--- src/rtl/cascade_stage_evaluator.sv ---
// Cascade stage evaluator: walks up to NUM_STAGES classifier stages, summing signed
// haar responses per stage against a threshold and exiting on the first failing stage.
module cascade_stage_evaluator #(
  parameter int DATA_WIDTH                = 8,
  parameter int ACC_WIDTH                 = 16,
  parameter int NUM_STAGES                = 3,
  parameter int MAX_CLASSIFIERS_PER_STAGE = 50,
  localparam int STAGE_W = $clog2(NUM_STAGES + 1),
  localparam int CLS_W   = $clog2(MAX_CLASSIFIERS_PER_STAGE + 1)
) (
  input  logic                         clk_fpga,
  input  logic                         reset_fpga,
  input  logic                         i_start,
  input  logic [STAGE_W-1:0]           i_num_stages,
  input  logic                         i_abort,
  output logic [STAGE_W-1:0]           o_cfg_stage,
  input  logic [CLS_W-1:0]             i_cfg_num_classifiers,
  input  logic signed [ACC_WIDTH-1:0]  i_cfg_threshold,
  output logic                         o_req_valid,
  output logic [STAGE_W-1:0]           o_req_stage,
  output logic [CLS_W-1:0]             o_req_index,
  input  logic                         i_req_ready,
  input  logic                         i_haar_valid,
  input  logic signed [DATA_WIDTH-1:0] i_haar_value,
  output logic                         o_busy,
  output logic                         o_done,
  output logic                         o_iscandidate,
  output logic [STAGE_W-1:0]           o_reject_stage
);

  typedef enum logic [2:0] {S_IDLE, S_LOAD, S_RUN, S_COMPARE, S_DONE} state_e;

  localparam logic signed [ACC_WIDTH-1:0] ACC_MAX = {1'b0, {(ACC_WIDTH-1){1'b1}}};
  localparam logic signed [ACC_WIDTH-1:0] ACC_MIN = {1'b1, {(ACC_WIDTH-1){1'b0}}};

  // Assert is asynchronous; release is retimed so the first start lands on the second edge.
  logic rst_n_q;
  always_ff @(posedge clk_fpga or negedge reset_fpga)
    if (!reset_fpga) rst_n_q <= 1'b0;
    else             rst_n_q <= 1'b1;

  state_e                       state_q, state_d;
  logic [STAGE_W-1:0]           stage_q, stage_d, nstg_q, nstg_d, rej_q, rej_d;
  logic [CLS_W-1:0]             cnt_q, cnt_d, req_cnt_q, req_cnt_d, rsp_cnt_q, rsp_cnt_d;
  logic signed [ACC_WIDTH-1:0]  acc_q, acc_d, thr_q, thr_d, acc_sat;
  logic                         cand_q, cand_d;
  logic [STAGE_W-1:0]           nstg_in;
  logic [CLS_W-1:0]             cnt_in;
  logic [ACC_WIDTH:0]           sum;
  logic                         req_fire, rsp_take;

  always_comb begin
    nstg_in = i_num_stages;
    if (i_num_stages == '0)                         nstg_in = STAGE_W'(1);
    else if (i_num_stages > STAGE_W'(NUM_STAGES))   nstg_in = STAGE_W'(NUM_STAGES);
    cnt_in = i_cfg_num_classifiers;
    if (i_cfg_num_classifiers > CLS_W'(MAX_CLASSIFIERS_PER_STAGE))
      cnt_in = CLS_W'(MAX_CLASSIFIERS_PER_STAGE);
  end

  // One guard bit: a disagreement between the top two bits means the add overflowed.
  always_comb begin
    sum = {acc_q[ACC_WIDTH-1], acc_q}
        + {{(ACC_WIDTH+1-DATA_WIDTH){i_haar_value[DATA_WIDTH-1]}}, i_haar_value};
    acc_sat = sum[ACC_WIDTH-1:0];
    if (sum[ACC_WIDTH] != sum[ACC_WIDTH-1]) acc_sat = sum[ACC_WIDTH] ? ACC_MIN : ACC_MAX;
  end

  assign req_fire = (state_q == S_RUN) && (req_cnt_q < cnt_q) && i_req_ready;
  assign rsp_take = (state_q == S_RUN) && (rsp_cnt_q < cnt_q) && i_haar_valid;

  always_comb begin
    state_d   = state_q;
    stage_d   = stage_q;
    nstg_d    = nstg_q;
    cnt_d     = cnt_q;
    thr_d     = thr_q;
    req_cnt_d = req_cnt_q;
    rsp_cnt_d = rsp_cnt_q;
    acc_d     = acc_q;
    cand_d    = cand_q;
    rej_d     = rej_q;
    case (state_q)
      S_IDLE: if (i_start) begin
        nstg_d  = nstg_in;
        stage_d = '0;
        acc_d   = '0;
        state_d = S_LOAD;
      end
      S_LOAD: begin
        cnt_d     = cnt_in;
        thr_d     = i_cfg_threshold;
        req_cnt_d = '0;
        rsp_cnt_d = '0;
        acc_d     = '0;
        state_d   = (cnt_in == '0) ? S_COMPARE : S_RUN;
      end
      S_RUN: begin
        if (req_fire) req_cnt_d = req_cnt_q + CLS_W'(1);
        if (rsp_take) begin
          acc_d     = acc_sat;
          rsp_cnt_d = rsp_cnt_q + CLS_W'(1);
        end
        // Leave as soon as the final response lands so COMPARE sees the full sum.
        if (rsp_cnt_d == cnt_q) state_d = S_COMPARE;
      end
      S_COMPARE: begin
        if (acc_q > thr_q) begin
          if ((stage_q + STAGE_W'(1)) < nstg_q) begin
            stage_d = stage_q + STAGE_W'(1);
            state_d = S_LOAD;
          end else begin
            cand_d  = 1'b1;
            rej_d   = nstg_q;
            state_d = S_DONE;
          end
        end else begin
          cand_d  = 1'b0;
          rej_d   = stage_q;
          state_d = S_DONE;
        end
      end
      S_DONE:  state_d = S_IDLE;
      default: state_d = S_IDLE;
    endcase
    if (i_abort && (state_q != S_IDLE)) begin
      state_d = S_IDLE;
      cand_d  = cand_q;
      rej_d   = rej_q;
    end
  end

  always_ff @(posedge clk_fpga or negedge rst_n_q) begin
    if (!rst_n_q) begin
      state_q   <= S_IDLE;
      stage_q   <= '0;
      nstg_q    <= '0;
      cnt_q     <= '0;
      thr_q     <= '0;
      req_cnt_q <= '0;
      rsp_cnt_q <= '0;
      acc_q     <= '0;
      cand_q    <= 1'b0;
      rej_q     <= '0;
    end else begin
      state_q   <= state_d;
      stage_q   <= stage_d;
      nstg_q    <= nstg_d;
      cnt_q     <= cnt_d;
      thr_q     <= thr_d;
      req_cnt_q <= req_cnt_d;
      rsp_cnt_q <= rsp_cnt_d;
      acc_q     <= acc_d;
      cand_q    <= cand_d;
      rej_q     <= rej_d;
    end
  end

  assign o_cfg_stage    = stage_q;
  assign o_req_valid    = (state_q == S_RUN) && (req_cnt_q < cnt_q);
  assign o_req_stage    = stage_q;
  assign o_req_index    = req_cnt_q;
  assign o_busy         = (state_q != S_IDLE);
  assign o_done         = (state_q == S_DONE);
  assign o_iscandidate  = cand_q;
  assign o_reject_stage = rej_q;

endmodule

--- config.mk ---
export PLATFORM = asap7
export DESIGN_NAME = cascade_stage_evaluator
export DESIGN_NICKNAME = d
export VERILOG_FILES = /design/src/rtl/cascade_stage_evaluator.sv
export SDC_FILE = /design/constraint.sdc
export NUM_CORES = 1
export LEC_CHECK = 0
export ABC_AREA = 0
export BUFFER_PORTS_ARGS = -buffer_cell BUFx4_ASAP7_75t_R
export CAP_MARGIN = 20
export CORE_UTILIZATION = 42
export CORNER = BC
export DETAILED_ROUTE_END_ITERATION = 10
export PLACE_DENSITY = 0.68
export RECOVER_POWER = 50
export SYNTH_ARGS = -nofsm -noshare
export SYNTH_HDL_FRONTEND = slang
export SYNTH_SLANG_ARGS = --single-unit
export TNS_END_PERCENT = 100
--- constraint.sdc ---
# times in ps, capacitances in fF
create_clock -name clk_fpga -period 475 [get_ports clk_fpga]
set_clock_uncertainty 10 [all_clocks]
set_input_delay 47.5 -clock clk_fpga [delete_from_list [all_inputs] [get_ports clk_fpga]]
set_output_delay 47.5 -clock clk_fpga [all_outputs]
set_load 0.5 [all_outputs]
Word-level counts from Yosys, hierarchy flattened
Cells that the tools add are included.
{"block": "word_totals", "regBits": 61, "latch_bits": 0, "mem_bits_rw": 0, "romBits": 0, "memories": 0}
{"block": "op_classes", "addsub": 4, "multipliers": 0, "div_mod_pow": 0, "n_lt_le_gt_ge": 5, "n_eq_ne": 14, "shift": 0, "n_mux": 27, "bitwise_logic": 1, "n_reduce_logical": 18}
{"operator": "16-bit two-way mux", "n": 4}
{"operator": "16-bit case mux with 3 select lines", "n": 1}
{"operator": "6-bit two-way mux", "n": 4}
{"operator": "6-bit case mux with 2 select lines", "n": 2}
{"operator": "16-bit by 8-bit adder with 17-bit output", "n": 1}
{"operator": "16-bit greater-than comparator", "n": 1}
{"operator": "3-bit two-way mux", "n": 5}
{"operator": "6-bit by 1-bit adder with 6-bit output, second input constant", "n": 2}
{"operator": "6-bit < comparator", "n": 2}
{"operator": "2-bit two-way mux", "n": 6}
{"operator": "2-bit inequality test, second input constant", "n": 6}
{"operator": "3-bit case mux with 4 select lines", "n": 1}
{"operator": "3-bit by 2-bit == test with 1-bit output, second input constant", "n": 2}
{"operator": "6-bit == test", "n": 1}
{"operator": "6-bit greater-than comparator, second input constant", "n": 1}
{"operator": "6-bit logical NOT", "n": 1}
{"operator": "2-bit AND reduction", "n": 3}
{"operator": "3-bit AND reduction", "n": 2}
{"operator": "3-bit nonzero test", "n": 2}
{"operator": "1-bit logical AND", "n": 5}
{"operator": "2-bit case mux with 2 select lines", "n": 1}
{"operator": "4-bit AND reduction", "n": 1}
{"operator": "2-bit nonzero test", "n": 2}
{"operator": "3-bit by 1-bit == test with 1-bit output, second input constant", "n": 1}
{"operator": "other kinds (10)", "n": 12}

Longest topological paths before layout
{"block": "logic_depth", "word_depth": 9, "ltp_mapped": 15}

Worst setup path before layout
OpenSTA, ideal clock, no wires.
{"block": "synth_timing", "path_type": "reg-to-reg", "start": "register acc_q[0]", "end": "register acc_q[14]", "t_arrival_ps": 371.2, "required_time_ps": 459.3, "setup_slack_ps": 88.1, "stages_incl_launch_ff": 15, "n_path_buf": 0, "synth_period_minus_slack_ps": 386.9, "path_cell_list": "DFFASRHQNx1 > INVx1 > NAND2x1 > MAJx2 > MAJx2 > OA21x2 > OR3x1 > OA21x2 > AO21x1 > FAx1 > NOR2x1 > NOR2x1 > OA211x2 > OA21x2 > OR3x1"}
{"block": "synth_between", "elab_chain_len": 5, "elab_cells_between_ends": 6, "cone_classes": "1 x add/sub; 1 x eq/ne; 4 x mux"}
{"element": "start: declaration", "line": "45", "text": "logic signed [ACC_WIDTH-1:0] acc_q, acc_d, thr_q, thr_d, acc_sat;"}
{"element": "start signal: assignment", "line": "142", "text": "acc_q <= '0;"}
{"element": "start signal: assignment", "line": "153", "text": "acc_q <= acc_d;"}
{"element": "16-bit by 8-bit adder with 17-bit output *", "line": "64", "text": "+ {{(ACC_WIDTH+1-DATA_WIDTH){i_haar_value[DATA_WIDTH-1]}}, i_haar_value};"}
{"element": "16-bit two-way mux / 1-bit inequality test (equally long branches)", "line": "66", "text": "if (sum[ACC_WIDTH] != sum[ACC_WIDTH-1]) acc_sat = sum[ACC_WIDTH] ? ACC_MIN : ACC_MAX;"}
{"element": "16-bit two-way mux *", "line": "66"}
{"element": "16-bit two-way mux *", "line": "100", "text": "if (rsp_take) begin"}
{"element": "16-bit case mux with 3 select lines *", "line": "83", "text": "case (state_q)"}
Mark *: on every way between the ends. The rest lies on a longest branch, timed or not. The select of a mux whose other input is x is not followed.
A chain may end at the register's enable or synchronous reset.

Final worst setup path
Same ends and word-level chain as after synthesis.

==> out/results.tsv <==
stage	metric	value	unit
outcome	run status	complete, no violations	
final_layout	synth-to-layout area growth	17.3	%
sta	RSZ-0062 raised after global routing	false	
floorplan	num ports	54	
power_and_ir_drop	PD cells	19200	nW/um^2
global_route	first-pass GRT wire length	2.15	mm
placed_design	Port Buf Inserts	53	
placed_design	detailed placement HPWL	985	um
yosys	Mean Syn Cell Area	0.135	sq um
global_route	grt M2 use	17.8	%
floorplan	Starting Density	43.5	%
critical_path	crit path max fanout	9	
job	max-cap viol count	0	
placed_design	dpl ws	56.6	ps
clock_network	maximum clock path buffer count	2	
sta	setup TNS	0	ps
power_and_ir_drop	switching portion of total power	41.9	%
clock_network	clock-pin slew on the worst setup and hold paths	15	ps
sta	final hold viol count	0	
critical_path	reg2reg start	acc_q[0]	
critical_path	Crit path max-delay family	simple AND/OR/NAND/NOR gates	
final_layout	share of cells above drive strength 1	33.1	%
clock_network	CTS sink count	61	
min_path	worst hold path class	input pin to asynchronous set/reset pin	
yosys	Seq cells post-synth	61	
power_and_ir_drop	Clock power frac	12.5	%
yosys	most common cell in the netlist	INVx1	
sta	Tcrit/Tclk final	88.7	%
yosys	area leader, netlist	DFFASRHQNx1	
yosys	post-synthesis cell type count	45	
routing	Final ANT Viol Nets	0	
sta	# setup viols final	0	
floorplan	core area	151	sq um
yosys	top cells by area, synth	DFFASRHQNx1, XNOR2x2, AO21x1	
power_and_ir_drop	combinational share of power	61.2	%
sta	Final Critical Period	421	ps
placed_design	Placer Congestion	0.558	
critical_path	worst reg-to-reg path cell count	14	
routing	drc violations	0	
clock_network	CTS tree	built	
critical_path	Crit path required time	507	ps
yosys	Cells after Synth	487	
critical_path	CP Capture Type	flip-flop	
yosys	Yosys warnings	1	
power_and_ir_drop	Leakage Power	42.3	nW
global_route	GRT busiest layer	M2	
clock_network	H-tree levels	3	
critical_path	FF-to-FF setup slack	54	ps
global_route	M3 Usage GRT	16.0	%
clock_network	CTS root buffer	BUFx4	
power_and_ir_drop	Pint	0.860	mW
final_layout	design area	77.0	sq um
power_and_ir_drop	Flop pwr share	26.3	%
global_route	vias in the first global route	4493	
sta	final setup margin	53.6	ps
final_layout	number of diodes	0	
yosys	Async SR Flop Fraction	100	%
sta	fin. max-slew vios	0	
critical_path	startpoint types	flip-flop	
routing	Detailed Route WL	1.33	mm
critical_path	FF-to-FF End	acc_q[14]	
placed_design	DP Area	74.7	sq um
yosys	top cell type's share of synthesized area	35.2	%
power_and_ir_drop	Worst IR Drop VDD	3.45	mV
floorplan	FP Rows	45	
yosys	Seq/Total Area, Yosys	35.2	%
sta	fmax	2370	MHz
critical_path	critical-path cell list	INVx1 -> NAND2x1 -> MAJx2 -> MAJx2 -> OA21x2 -> OR3x1 -> OA21x2 -> AO21x1 -> FAx1 -> NOR2x1 -> NOR2x1 -> OA211x2 -> OA21x2 -> OR3x1	
critical_path	worst setup path class	flip-flop to flip-flop	
floorplan	Die Y-Extent	14.5	um
critical_path	cell mode on critical path	OA21x2	
floorplan	Die X	14.5	um
final_layout	Post-layout nets	634	
clock_network	TritonCTS Buffers	9	
routing	DRT Pass-1 Iters	5	
power_and_ir_drop	Net Sw Power	0.621	mW
global_route	largest net degree at the start of global routing	61	
sta	worst relative slew slack	35.2	%
global_route	M4 Usage GRT	1.90	%
yosys	Post-Syn Area	65.6	sq um
critical_path	CP max stage delay	58	ps
routing	initial DRC count	108	
yosys	synth cell count leaders	INVx1, DFFASRHQNx1, AO21x1	
sta	worst hold margin	7.92	ps
critical_path	CP Data Arrival Time	453	ps
power_and_ir_drop	Final Power	1.48	mW
critical_path	Buf+Inv Stages, Crit Path	1	
critical_path	slowest CP cell	DFFASRHQNx1	
routing	via count	4780	
sta	Least-Margin Pin Slew	207	ps
yosys	main flop type after synthesis	DFFASRHQNx1	
routing	drt wl/cell	1.92	um
global_route	gr usage total	7.87	%
floorplan	die area	210	sq um
routing	vias per cell	6.94	
global_route	total grt overflow	0	
clock_network	clock latency on the worst-skew pair	47	ps
==> worst max path at each step <==
stage	cells past startpoint	startpoint	slack, ps	to
final	14	acc_q[0]	54	acc_q[14]
after global routing	14	acc_q[0]	37	acc_q[14]
after CTS	14	acc_q[0]	56	acc_q[14]
after detailed placement	15	i_haar_value[5]	57	acc_q[14]
after global placement	15	i_haar_value[5]	65	acc_q[14]
after floorplan	14	acc_q[0]	88	acc_q[14]
==> power groups by stage <==
stage	clock network, mW	registers, mW	logic, mW
detailed placement	0	0.392	0.901
CTS	0.188	0.388	0.906
global placement	0	0.391	0.896
global route	0.194	0.396	0.944
floorplan	0	0.339	0.776
finish	0.185	0.389	0.906
==> cell usage in the layout, fill, tap and decap left out, types with 3 or more instances in the layout <==
cell type / n
XNOR2x2: 28
AO221x1: 4
NOR2x1: 19
OA21x2: 26
OR2x2: 5
AOI21x1: 9
OA211x2: 8
NAND3x1: 5
TIEHIx1: 62
OAI21x1: 9
AO22x1: 9
XNOR2x1: 3
AND3x1: 22
INVx1: 65
BUFx8: 4
XOR2x2: 10
MAJx2: 13
OAI22x1: 10
BUFx4: 62
AO21x1: 46
DFFASRHQNx1: 61
NAND2x1: 33
OR4x1: 5
AOI22x1: 5
AO32x1: 3
AND4x1: 5
OR3x1: 17
AND2x2: 24
BUFx2: 4
==> area by class of cell <==
class / instances / area [sq um]
Tap cell: 90 / 2.62
Sequential cell: 61 / 23.1
Clock inverter: 1 / 0.0875
Multi-Input combinational cell: 337 / 37.8
Tie cell: 62 / 2.71
Inverter: 66 / 2.90
Timing Repair Buffer: 57 / 5.70
Fill cell: 802 / 73.9
Clock buffer: 15 / 2.08
==> per-layer routing <==
layer	share of wire, %	wire length (um)	up-vias
M6	0	0	0
M2	38	508	2655
M4	7.9	105	51
M1	-	-	1811
M7	0	0	-
M5	3.7	49	0
M3	50	662	263
==> per-stage QoR <==
stage                     util, %  cells
after CTS                    51.0    689
final                        51.0    689
after global routing         51.0    689
after detailed placement     49.5    671
after global placement       49.5    671
after floorplan                 -    548
==> registers in the layout, summed over array words and instances (netlist names), 2 cells and up <==
register	count
nstg_q	2
thr_q	16
cnt_q	6
rsp_cnt_q	6
o_reject_stage	2
o_req_index	6
acc_q	16
o_cfg_stage	2
state_q	3
==> kinds of logic (layout without fill, tap and decap cells) <==
logic type	after synthesis	in the layout	share of synthesized area, %
and+or+nand+nor	144	144	20.7
AOI/OAI and AO/OA	137	137	23.6
buffers and inverters	88	139	7.15
DFF	61	61	35.2
xor gates and xnor gates	41	41	10.1
adders and majority gates	15	15	3.22
other	1	62	0.0667
==> worst register-to-register path, stage by stage, from the launching register on <==
cell and delay (ps):
DFFASRHQNx1 58, INVx1 14, NAND2x1 10, MAJx2 21
MAJx2 25, OA21x2 26, OR3x1 23, OA21x2 17
AO21x1 18, FAx1 55, NOR2x1 36, NOR2x1 31
OA211x2 37, OA21x2 17, OR3x1 19
==> timing repair <==
item | 4_1_cts | 5_1_grt
setup buffers | 0 | 0
hold buffers | 2 | 0
endpoints found under the hold margin | 1 | 0
resized for setup | 0 | 0
Note: power is estimated with default switching activity, not from simulation.
